$ cat src/rtl/cdb_rr_sched_if.sv
// Bundle of the per-source result ports and the broadcast (CDB) port of cdb_rr_sched.
// The slave modport is the scheduler's view and the master modport is the view of the pipeline that drives it.
interface cdb_rr_sched_if #(
  parameter int TAG_W  = 6,
  parameter int DATA_W = 32,
  parameter int ID_W   = 5
);
  logic                flush;
  logic [3:0]          src_req;
  logic [3:0]          src_rdy;
  logic [4*TAG_W-1:0]  src_tag;
  logic [4*DATA_W-1:0] src_wdata;
  logic [4*ID_W-1:0]   src_inst_id;
  logic                cdb_wr;
  logic [TAG_W-1:0]    cdb_tag;
  logic [DATA_W-1:0]   cdb_wdata;
  logic [ID_W-1:0]     cdb_inst_id;
  logic [1:0]          cdb_src;
  logic                busy;

  modport master (
    output flush, src_req, src_tag, src_wdata, src_inst_id,
    input  src_rdy, cdb_wr, cdb_tag, cdb_wdata, cdb_inst_id, cdb_src, busy
  );

  modport slave (
    input  flush, src_req, src_tag, src_wdata, src_inst_id,
    output src_rdy, cdb_wr, cdb_tag, cdb_wdata, cdb_inst_id, cdb_src, busy
  );
endinterface

$ cat src/rtl/cdb_rr_sched.sv
// Four-source round-robin common-data-bus scheduler: one holding buffer per source,
// one registered broadcast per cycle, and flush / asynchronous reset discard everything buffered.
module cdb_rr_sched #(
  parameter int TAG_W  = 6,
  parameter int DATA_W = 32,
  parameter int ID_W   = 5
) (
  input  logic            clk,
  input  logic            rst,
  cdb_rr_sched_if.slave   bus
);
  logic [3:0]        w_valid;
  logic [3:0]        w_grant;
  logic [3:0]        w_rdy;
  logic [3:0]        w_load;
  logic              w_any;
  logic [1:0]        w_gnt_idx;
  logic [1:0]        w_idx;
  logic [TAG_W-1:0]  w_tag_arr   [4];
  logic [DATA_W-1:0] w_wdata_arr [4];
  logic [ID_W-1:0]   w_id_arr    [4];

  logic [1:0]        r_ptr;
  logic              r_cdb_wr;
  logic [TAG_W-1:0]  r_cdb_tag;
  logic [DATA_W-1:0] r_cdb_wdata;
  logic [ID_W-1:0]   r_cdb_inst_id;
  logic [1:0]        r_cdb_src;

  // A buffer that is granted this cycle accepts a new result in the same cycle.
  assign w_rdy = rst ? 4'b1111 : ((~w_valid | w_grant) & {4{~bus.flush}});

  genvar gi;
  generate
    for (gi = 0; gi < 4; gi++) begin : g_buf
      logic              r_valid;
      logic [TAG_W-1:0]  r_tag;
      logic [DATA_W-1:0] r_wdata;
      logic [ID_W-1:0]   r_inst_id;

      assign w_load[gi]      = bus.src_req[gi] & w_rdy[gi];
      assign w_valid[gi]     = r_valid;
      assign w_tag_arr[gi]   = r_tag;
      assign w_wdata_arr[gi] = r_wdata;
      assign w_id_arr[gi]    = r_inst_id;

      always_ff @(posedge clk or posedge rst) begin
        if (rst) begin
          r_valid   <= 1'b0;
          r_tag     <= '0;
          r_wdata   <= '0;
          r_inst_id <= '0;
        end else if (bus.flush) begin
          r_valid <= 1'b0;
        end else if (w_load[gi]) begin
          r_valid   <= 1'b1;
          r_tag     <= bus.src_tag[gi*TAG_W +: TAG_W];
          r_wdata   <= bus.src_wdata[gi*DATA_W +: DATA_W];
          r_inst_id <= bus.src_inst_id[gi*ID_W +: ID_W];
        end else if (w_grant[gi]) begin
          r_valid <= 1'b0;
        end
      end
    end
  endgenerate

  // Search upward from r_ptr (mod 4); the first valid buffer found wins.
  always_comb begin
    w_any     = 1'b0;
    w_gnt_idx = 2'd0;
    w_idx     = 2'd0;
    for (int k = 0; k < 4; k++) begin
      w_idx = r_ptr + 2'(k);
      if (!w_any && w_valid[w_idx]) begin
        w_any     = 1'b1;
        w_gnt_idx = w_idx;
      end
    end
    if (bus.flush) begin
      w_any = 1'b0;
    end
    w_grant = w_any ? (4'b0001 << w_gnt_idx) : 4'b0000;
  end

  always_ff @(posedge clk or posedge rst) begin
    if (rst) begin
      r_ptr         <= 2'd0;
      r_cdb_wr      <= 1'b0;
      r_cdb_tag     <= '0;
      r_cdb_wdata   <= '0;
      r_cdb_inst_id <= '0;
      r_cdb_src     <= 2'd0;
    end else if (w_any) begin
      r_ptr         <= w_gnt_idx + 2'd1;
      r_cdb_wr      <= 1'b1;
      r_cdb_tag     <= w_tag_arr[w_gnt_idx];
      r_cdb_wdata   <= w_wdata_arr[w_gnt_idx];
      r_cdb_inst_id <= w_id_arr[w_gnt_idx];
      r_cdb_src     <= w_gnt_idx;
    end else begin
      r_cdb_wr <= 1'b0;
    end
  end

  assign bus.src_rdy     = w_rdy;
  assign bus.busy        = |w_valid;
  assign bus.cdb_wr      = r_cdb_wr;
  assign bus.cdb_tag     = r_cdb_tag;
  assign bus.cdb_wdata   = r_cdb_wdata;
  assign bus.cdb_inst_id = r_cdb_inst_id;
  assign bus.cdb_src     = r_cdb_src;
endmodule

$ cat src/flat_wrapper.sv
// flat-port wrapper written by rule: the top's interface ports become plain ports
module cdb_rr_sched_flat 
#(
  parameter int TAG_W  = 6,
  parameter int DATA_W = 32,
  parameter int ID_W   = 5
)
  (clk, rst, bus_flush, bus_src_req, bus_src_tag, bus_src_wdata, bus_src_inst_id, bus_src_rdy, bus_cdb_wr, bus_cdb_tag, bus_cdb_wdata, bus_cdb_inst_id, bus_cdb_src, bus_busy);
  cdb_rr_sched_if #(.TAG_W(TAG_W), .DATA_W(DATA_W), .ID_W(ID_W)) bus_i ();
  input  logic clk;
  input  logic rst;
  input wire logic [$bits(bus_i.flush)-1:0] bus_flush;
  input wire logic [$bits(bus_i.src_req)-1:0] bus_src_req;
  input wire logic [$bits(bus_i.src_tag)-1:0] bus_src_tag;
  input wire logic [$bits(bus_i.src_wdata)-1:0] bus_src_wdata;
  input wire logic [$bits(bus_i.src_inst_id)-1:0] bus_src_inst_id;
  output wire logic [$bits(bus_i.src_rdy)-1:0] bus_src_rdy;
  output wire logic [$bits(bus_i.cdb_wr)-1:0] bus_cdb_wr;
  output wire logic [$bits(bus_i.cdb_tag)-1:0] bus_cdb_tag;
  output wire logic [$bits(bus_i.cdb_wdata)-1:0] bus_cdb_wdata;
  output wire logic [$bits(bus_i.cdb_inst_id)-1:0] bus_cdb_inst_id;
  output wire logic [$bits(bus_i.cdb_src)-1:0] bus_cdb_src;
  output wire logic [$bits(bus_i.busy)-1:0] bus_busy;
  assign bus_i.flush = bus_flush;
  assign bus_i.src_req = bus_src_req;
  assign bus_i.src_tag = bus_src_tag;
  assign bus_i.src_wdata = bus_src_wdata;
  assign bus_i.src_inst_id = bus_src_inst_id;
  assign bus_src_rdy = bus_i.src_rdy;
  assign bus_cdb_wr = bus_i.cdb_wr;
  assign bus_cdb_tag = bus_i.cdb_tag;
  assign bus_cdb_wdata = bus_i.cdb_wdata;
  assign bus_cdb_inst_id = bus_i.cdb_inst_id;
  assign bus_cdb_src = bus_i.cdb_src;
  assign bus_busy = bus_i.busy;
  cdb_rr_sched #(.TAG_W(TAG_W), .DATA_W(DATA_W), .ID_W(ID_W)) u_core (.clk(clk), .rst(rst), .bus(bus_i));
endmodule
$ cat config.mk
export PLATFORM = ihp-sg13g2
export DESIGN_NAME = cdb_rr_sched_flat
export DESIGN_NICKNAME = d
export VERILOG_FILES = /design/src/rtl/cdb_rr_sched_if.sv /design/src/rtl/cdb_rr_sched.sv /design/src/flat_wrapper.sv
export SDC_FILE = /design/constraint.sdc
export NUM_CORES = 1
export LEC_CHECK = 0
export BUFFER_PORTS_ARGS = -buffer_cell sg13g2_buf_2
export CORE_MARGIN = 20
export CORE_UTILIZATION = 26
export DETAILED_ROUTE_END_ITERATION = 8
export MAX_ROUTING_LAYER = Metal4
export PLACE_DENSITY = 0.57
export SETUP_SLACK_MARGIN = 0.4
export SLEW_MARGIN = 30
export SYNTH_ARGS = -nofsm -noshare
export SYNTH_HDL_FRONTEND = slang
export SYNTH_SLANG_ARGS = --single-unit
$ cat constraint.sdc
create_clock -name clk -period 4.63 [get_ports clk]
set_clock_uncertainty 0.1 [all_clocks]
set_input_delay 0.2315 -clock clk [delete_from_list [all_inputs] [get_ports clk]]
set_output_delay 0.2315 -clock clk [all_outputs]
set_load 0.01 [all_outputs]
==> run_results.csv, run 1 <==
group,metric,value,unit
run_status,outcome,"completed",
sta,hold_viol,0,
setup_path,critical-path-max-stage-delay,0.31,ns
clocking,cts_setup_buffers,0,
sta,fin_crit_sh,0.5069,
synth,ys.warnings.count,1,
drt,viasPerCell,6.066,
hold_path,hold_path_class,"in2reg",
grt,grt_overflow_total,0,
pwr,p_leak,2.955,uW
grt,grtUsageTotal,0.08306,
drt,ant_nets,0,
drt,dr_wl_metal4,426,um
sta,rsz0062_at_grt,"false",
die,ios,230,
finish,seqCellArea,0.01097,mm^2
drt,first_pass_iters,4,
die,die-area,0.09141,mm^2
grt,grt_max_degree,9,
clocking,clockBufferDepth,3,
drt,drc,0,
sta,slew_headroom,0.7765,
synth,synthFlopType,"dfrbpq_1",
synth,synthCells,714,
flow_run,drv_cap,0,
die,rows,68,
synth,synth_area,0.01789,mm^2
die,initial_core_util,0.2656,
finish,drive_gt1_frac,0.2374,
drt,top_layer,"Metal4",
clocking,cts_buffers,33,
pwr,finalPower,5589,uW
synth,yosysTopAreaCell,"dfrbpq_1",
drt,drt-metal2-wl,22070,um
drt,drtIter0Drc,258,
pwr,power_density,242.6,mW/mm^2
synth,yosysMostFrequentCell,"dfrbpq_1",
setup_path,worst-setup-path-type,"reg2reg",
clocking,h-tree-depth,2,
clocking,clock-root-buffer,"buf_8",
setup_path,critPathCaptureType,"flip-flop",
finish,multi_input_area,0.005890,mm^2
setup_path,crit_family,"buffers and inverters",
synth,ys_seq_area_frac,0.6133,
sta,max_freq,0.4261,GHz
setup_path,start_kind,"flip-flop",
clocking,cts_tree,"done",
synth,ys_types,24,
finish,final_util,0.3420,
synth,synth_area_per_cell,25.06,um^2
finish,fill_cells,4174,
drt,wl_per_cell,38.36,um
synth,synth_seq_cells,224,
synth,synth_common_cells,"224 x dfrbpq_1, 222 x mux2_1, 47 x inv_1",
placed_design,portBuffers,229,
synth,netlist_top_cells_area,"dfrbpq_1 61%, mux2_1 23%, a221oi_1 2.8%",
die,coreArea,0.06737,mm^2
setup_path,path_buf_inv,4,
sta,final_max_slew_viol_count,0,
clocking,clk_latency,0.30,ns
drt,wl,43310,um
drt,wl_metal3,20810,um
setup_path,worstPathArrival,2.43,ns
setup_path,slowest_stage,"buf_1",
setup_path,cp.required,4.71,ns
die,num_tap_cells,0,
clocking,ctsHoldBuffers,80,
setup_path,crit_chain,"buf_1 -> nand2_1 -> a21oi_1 -> or3_1 -> a21oi_2 -> a21oi_2 -> buf_1 -> buf_1 -> buf_1 -> mux2_1",
clocking,path_clk_slew,0.03,ns
synth,synth.net_count,893,
finish,antenna_cells,0,
grt,grt_pass1_vias,7877,
setup_path,cp_max_fo,8,
sta,drv_fanout,0,
setup_path,path_common_cell,"buf_1",
placed_design,dp_hpwl,33970,um
finish,layout.nets,1310,
grt,grt_pass1_wl,61730,um
die,die_h,302.3,um
sta,period_needed,2.347,ns
clocking,ctsResizeCount,0,
drt,vias,6848,
pwr,ir_drop,2.516,mV
placed_design,place_congestion,0.6838,
grt,antenna_found_initial,0,
synth,synth_top_area_frac,0.6133,
sta,tightest_slew,0.5605,ns
sta,tns,0,ns
sta,report.final.setup_viol,0,
clocking,cts.sinks,224,
finish,areaGrowthSynthToFinish,28.75,%
die,die_w,302.3,um
## sequential cells by signal, indices dropped and copies added, names as in the netlist
register / flops
u_core.g_buf.r_wdata: 128
u_core.bus.cdb_wdata: 32
u_core.g_buf.r_tag: 24
u_core.g_buf.r_inst_id: 20
u_core.bus.cdb_tag: 6
u_core.bus.cdb_inst_id: 5
u_core.g_buf.r_valid: 4
u_core.bus.cdb_src: 2
u_core.r_ptr: 2
u_core.bus.cdb_wr: 1
## kinds of logic after synthesis
group / after synthesis / synth area share
AND/OR/NAND/NOR: 64 / 0.02799
multiplexers: 226 / 0.2336
buffers and inverters: 98 / 0.05760
AO/OA/AOI/OAI: 102 / 0.06745
flip-flops: 224 / 0.6133
## cell usage in the layout, fill, tap and decap left out, drive strengths merged
master	synthesis	routed
a21o	1	1
a21oi	12	12
a221oi	35	35
a22oi	40	40
and2	2	2
buf	51	359
dfrbpq	224	224
dlygate4sd3	0	107
inv	47	47
mux2	222	222
mux4	4	4
nand2	37	37
nand2b	7	7
nor2	13	13
nor2b	2	2
o21ai	14	14
or2	2	2
or3	1	1
## final cells by class
type	instances	area share
inverter	47	0.01118
sequential	224	0.4763
multi-input combinational	392	0.2557
clock buffer	33	0.06025
timing repair buffer	433	0.1966
## layer usage
| layer | track usage | vias up |
|---|---|---|
| Metal4 | 0.0002817 | 0 |
| Metal3 | 0.1044 | 65 |
| Metal2 | 0.1390 | 3197 |
| Metal5 | - | - |
| Metal1 | - | 3586 |
## where the power goes
group          internal (uW)  switching, uW
clock                    952            545
sequential              3100            142
combinational            477            373
total                   4530           1060
## stage by stage
stage                     cell area [um^2]  hold WS [ns]  setup WS (ns)  std cells
after floorplan                      17900        0.1985          1.808        714
after global placement               19900        0.1855          2.285        989
after detailed placement             19900        0.1923          2.248        989
after CTS                            22600     0.0001610          2.247       1102
after global routing                 23040     0.0002905          2.058       1129
final                                23040       0.02274          2.283       1129
## worst paths after layout
path	cells after the start	slack, ns	endpoint	from
setup reg to reg	10	2.28	u_core.g_buf[2].r_wdata[11]	u_core.r_ptr[1]
hold / removal	2	0.02	u_core.g_buf[1].r_inst_id[2]	bus_src_inst_id[7]
max in group asynchronous	9	2.72	u_core.bus.cdb_wdata[17]	rst
min in group asynchronous	3	0.30	u_core.r_ptr[0]	rst
hold reg to reg	2	0.20	u_core.bus.cdb_wdata[4]	u_core.bus.cdb_wdata[4]
setup / recovery	10	2.28	u_core.g_buf[2].r_wdata[11]	u_core.r_ptr[1]
Power figures use the tool's default switching activity.
==> inputs of run 2 (changes only) <==
clock period = 2 ns   (was 4.63 ns; I/O delays follow)
==> run 2 against run 1 <==
Clock power rose by 130%. First-iteration DRC count rose by 8.5%. Combinational power rose to 2.5 times the previous value. Critical path depth fell by 1. Final cell count rose by 9.1%. Core utilization rose by 2.6 points. Total power rose by 140%. Sequential power rose by 130%. Via count rose by 7.1%. Count of clock-buffer cells in the layout did not move. Cell area rose by 7.6%. Largest cell class unchanged. Largest power group unchanged. Highest routed layer unchanged.
==> run_results.csv, run 2 (synthesis gave the netlist of run 1 again) <==
group,metric,value,unit
run_status,outcome,"completed",
sta,fin_crit_sh,0.7932,
grt,grt_pass1_vias,8223,
drt,drc,0,
pwr,p_int,10640,uW
placed_design,place_congestion,0.6655,
pwr,seqPwrFrac,0.570,
pwr,power_frac_comb,0.165,
sta,final_max_slew_viol_count,0,
finish,largest_reg_flops,128,
pwr,ir_drop,9.356,mV
finish,antenna_cells,0,
sta,slew_headroom,0.9018,
sta,drv_fanout,0,
die,rows,68,
drt,viasPerCell,5.955,
drt,drtIter0Drc,280,
drt,wl,45480,um
clocking,path_clk_slew,0.03,ns
setup_path,cp_max_fo,8,
sta,max_freq,0.6304,GHz
hold_path,hold_path_class,"in2async",
finish,layout.cells.non_filler,1232,
grt,antenna_found_initial,0,
drt,ant_nets,0,
sta,tightest_slew,0.2461,ns
grt,grt_overflow_total,0,
setup_path,cp.required,2.08,ns
setup_path,start_kind,"flip-flop",
pwr,power_density,530.5,mW/mm^2
clocking,cts.sinks,224,
pwr,p_clk_frac,0.265,
finish,top_register,"u_core.g_buf.r_wdata",
sta,report.final.setup_viol,0,
finish,final_cell_mix,"261 x buf_2, 222 x mux2_1, 220 x dfrbpq_1",
placed_design,placedCellCount,1004,
sta,hold_viol,0,
clocking,clk_latency,0.30,ns
clocking,cts_tree,"done",
placed_design,portBuffers,229,
finish,areaGrowthSynthToFinish,38.57,%
placed_design,dp_hpwl,34270,um
pwr,switching_share,0.1906,
sta,rsz0062_at_grt,"true",
clocking,h-tree-depth,2,
sta,period_needed,1.586,ns
die,die_h,302.3,um
flow_run,drv_cap,0,
finish,drive_gt1_frac,0.2752,
die,num_tap_cells,0,
clocking,cts_buffers,33,
sta,tns,0,ns
finish,final_common_cell,"buf_2",
setup_path,worstPathArrival,1.67,ns
pwr,p_leak,2.895,uW
setup_path,worst-setup-path-type,"reg2reg",
grt,grt_pass1_wl,64810,um
finish,layout.nets,1413,
pwr,finalPower,13150,uW
drt,vias,7336,
grt,grt_max_degree,9,
grt,grtUsageTotal,0.08782,
clocking,clockBufferDepth,3,
pwr,p_sw,2507,uW
die,ios,230,
drt,first_pass_iters,4,
finish,final_util,0.3681,
die,die_w,302.3,um
die,die-area,0.09141,mm^2
setup_path,critPathCaptureType,"flip-flop",
clocking,clock-root-buffer,"buf_8",
die,coreArea,0.06737,mm^2
drt,wl_per_cell,36.91,um
die,initial_core_util,0.2656,
run 2: cell count changes in the layout (fill, tap and decap cells not counted), moves of 9 or more:
cell           previous run  this run
dlygate4sd3_1           107       177
buf_4                     0        17
buf_2                   229       261
buf_8                     5        14
buf_1                    97        72
run 2: what timing repair did:
item / in CTS / in global routing
endpoints found under the setup margin: 180 / 178
setup buffers: 7 / 11
gates resized for setup: 36 / 42
hold endpoints to repair: 176 / 0
pin swaps: 7 / 8
hold buffers: 177 / 0
run 2: per-stage QoR:
step	hold slack (ns)	worst slack [ns]	instance area, um^2
after CTS	0.07819	0.4012	24540
after global routing	0.07860	0.3133	24800
final	0.09088	0.4136	24800
after global placement	0.1765	0.1377	20070
after detailed placement	0.1734	0.1424	20070
after floorplan	0.1146	0.6619	17910
run 2: power by group through the flow:
stage                     Clock (uW)  Combinational, uW  Sequential [uW]
final                           3480               2170             7500
after global routing            3680               2370             7580
after CTS                       3530               2160             7510
after detailed placement           0               1890             7550
after global placement             0               1870             7550
after floorplan                    0               1170             7480
run 2: critical path, stage by stage, from the launching register on:
cell and delay, ns:
dfrbpq_2 0.20, buf_8 0.09, nand2b_2 0.11, a21oi_1 0.13, o21ai_1 0.14, o21ai_1 0.13, buf_2 0.13, buf_8 0.11
buf_4 0.14, mux2_1 0.18
run 2: cell type report:
cell class,count,area [um^2]
Timing Repair Buffer,536,6240
Fill cell,4020,42570
Clock buffer,33,1388
Sequential cell,224,10980
Inverter,47,272.2
Multi-Input combinational cell,392,5915
run 2: worst paths after layout:
path                                          start                      endpoint  slack [ns]  depth (start not counted)
setup / recovery                    u_core.r_ptr[1]   u_core.g_buf[3].r_wdata[26]        0.41                          9
hold / removal                                  rst               u_core.r_ptr[1]        0.09                          3
setup reg to reg                    u_core.r_ptr[1]   u_core.g_buf[3].r_wdata[26]        0.41                          9
hold reg to reg            u_core.bus.cdb_wdata[22]      u_core.bus.cdb_wdata[22]        0.19                          2
max in group asynchronous                       rst  u_core.g_buf[0].r_inst_id[2]        0.82                          6
min in group clk                     bus_src_req[0]      u_core.g_buf[0].r_tag[4]        0.12                          5
run 2: per-layer routing:
metal	wire (um)	GRT usage	vias up
Metal1	-	-	3792
Metal2	23990	0.1532	3459
Metal3	20850	0.1053	85
Metal4	633	0.0004226	0
Metal5	0	-	-
==> inputs of run 3 (changes only) <==
PLACE_DENSITY = 0.55   (was 0.57)
clock period = 1.6 ns   (was 2 ns; I/O delays follow)
==> run 3 against run 2 <==
Global-route usage rose by 0.21 points. Combinational power rose by 55%. Non-clock buffer count up 69. Count of clock-buffer cells in the layout unchanged. Clock power increased by 26%. Wire length rose by 2.6%. Sequential cell count is the same. Final cell count increased by 5.6%. Total power increased by 30%. Critical path type unchanged. Largest power group unchanged. Worst hold slack gained 0.0081 ns. Register-to-register slack got worse by 0.35 ns.
==> run_results.csv, run 3 (synthesis gave the netlist of run 1 again) <==
group,metric,value,unit
sta,hold_viol,0,
die,ios,230,
sta,tightest_slew,0.2458,ns
drt,wl,46670,um
grt,grt_overflow_total,0,
setup_path,cp-startpoint,"u_core.r_ptr[1]",
pwr,p_leak,2.805,uW
die,initial_core_util,0.2656,
hold_path,hold_path_class,"in2async",
finish,final_area,0.02706,mm^2
sta,period_needed,1.532,ns
grt,grt_pass1_vias,8539,
clocking,clk_latency,0.30,ns
finish,largest_reg_flops,128,
die,num_tap_cells,0,
drt,wl_metal3,20820,um
placed_design,dpl_cell_area,0.02044,mm^2
setup_path,ff2ff_path_depth,11,
sta,holdWs,0.09899,ns
drt,vias,7559,
sta,final_max_slew_viol_count,0,
clocking,clockBufferDepth,3,
setup_path,critical-path-max-stage-delay,0.22,ns
finish,final_common_cell,"buf_2",
setup_path,worstPathArrival,1.61,ns
placed_design,portBuffers,229,
die,die_h,302.3,um
sta,slew_headroom,0.9020,
setup_path,r2r_slack,0.07,ns
finish,drive_gt1_frac,0.3251,
finish,layout.nets,1482,
setup_path,crit_chain,"buf_1 -> buf_1 -> o21ai_1 -> buf_1 -> buf_1 -> nor2_2 -> buf_8 -> buf_8 -> buf_4 -> a221oi_1 -> a22oi_1",
grt,grtUsageTotal,0.08997,
placed_design,dp_hpwl,34480,um
finish,antenna_cells,0,
clocking,cts_tree,"done",
setup_path,timing.rr.end,"u_core.bus.cdb_wdata[8]",
finish,final_cell_mix,"254 x buf_2, 221 x mux2_1, 219 x dfrbpq_1",
sta,report.final.setup_viol,0,
setup_path,path_buf_inv,7,
setup_path,crit_end,"u_core.bus.cdb_wdata[8]",
drt,wl_per_cell,35.87,um
clocking,path_clk_slew,0.03,ns
drt,drt-metal2-wl,25000,um
finish,areaGrowthSynthToFinish,51.21,%
die,die_w,302.3,um
sta,tns,0,ns
drt,drtIter0Drc,281,
drt,first_pass_iters,4,
die,rows,68,
pwr,power_density,633.0,mW/mm^2
setup_path,crit_cells,11,
setup_path,slowest_stage,"dfrbpq_2",
grt,antenna_found_initial,0,
drt,drc,0,
sta,max_freq,0.6526,GHz
drt,dr_wl_metal4,840,um
clocking,cts_buffers,33,
grt,grt_max_degree,9,
setup_path,start_kind,"flip-flop",
setup_path,crit_family,"buffers and inverters",
finish,top_register,"u_core.g_buf.r_wdata",
clocking,h-tree-depth,2,
die,coreArea,0.06737,mm^2
sta,rsz0062_at_grt,"true",
pwr,ir_drop,10.64,mV
placed_design,place_congestion,0.6709,
run_status,outcome,"completed",
sta,fin_crit_sh,0.9577,
finish,fill_cells,3932,
setup_path,path_common_cell,"buf_1",
drt,viasPerCell,5.810,
clocking,clock-root-buffer,"buf_8",
setup_path,worst-setup-path-type,"reg2reg",
setup_path,rr_startpoint,"u_core.r_ptr[1]",
setup_path,cp.required,1.68,ns
flow_run,drv_cap,0,
drt,ant_nets,0,
setup_path,cp_max_fo,8,
grt,grt_pass1_wl,67020,um
clocking,cts.sinks,224,
setup_path,critPathCaptureType,"flip-flop",
die,die-area,0.09141,mm^2
sta,drv_fanout,0,
[run 3: cell types whose count changed in the layout (fill, tap and decap cells not counted), moves of 3 or more]
cell           before  now
a21oi_1             8    4
a21oi_2             4    8
buf_1              72   89
buf_16             28   57
buf_2             261  254
buf_4              17   11
buf_8              14   47
dlygate4sd3_1     177  180
nand2_1            36   11
nand2_2             1   26
[run 3: routing by layer]
layer   vias up  part of all wire  track usage
Metal1     3950                 -            -
Metal2     3510              0.54       0.1599
Metal3       99              0.45       0.1047
Metal4        0             0.018     0.001502
Metal5        -                 0            -
[run 3: cell type report]
cell class	count	area (um^2)	share of cell area
Timing Repair Buffer	605	8355	0.3088
Clock buffer	33	1388	0.05130
Inverter	47	295.7	0.01093
Multi-Input combinational cell	392	6035	0.2230
Sequential cell	224	10980	0.4059
[run 3: worst min path at each step]
stage / depth (start not counted) / start / to / slack [ns]
final: 3 / rst / u_core.g_buf[0].r_wdata[18] / 0.1
after global routing: 3 / rst / u_core.g_buf[0].r_wdata[18] / 0.10
after CTS: 3 / rst / u_core.g_buf[0].r_wdata[18] / 0.09
after detailed placement: 2 / bus_flush / u_core.g_buf[1].r_valid / 0.16
after global placement: 2 / bus_flush / u_core.g_buf[1].r_valid / 0.16
after floorplan: 2 / bus_src_req[0] / u_core.g_buf[0].r_valid / 0.09
[run 3: per-stage QoR]
step	cells	setup WS, ns	total power (uW)	util
4_1_cts	1279	0.1163	17070	0.3927
3_3_place_gp	1018	0.05185	11880	0.3034
6_report	1301	0.06772	17130	0.4016
3_5_place_dp	1018	0.01332	11900	0.3034
5_1_grt	1301	-0.007345	17730	0.4016
2_1_floorplan	714	0.2761	10860	-
[run 3: report_power, final]
group / internal [uW] / switching, uW
registers: 8960 / 427
logic: 2090 / 1270
clock network: 2760 / 1620
[run 3: worst min-delay path, cell delays in order]
cell,delay (ns)
buf_2,0.12
inv_16,0.04
buf_2,0.14
[run 3: what timing repair did]
action,in CTS,in global routing
gates resized for setup,155,61
setup endpoints to repair,224,226
pin swaps,44,32
setup buffers,48,22
hold buffers,180,0
endpoints found under the hold margin,177,0
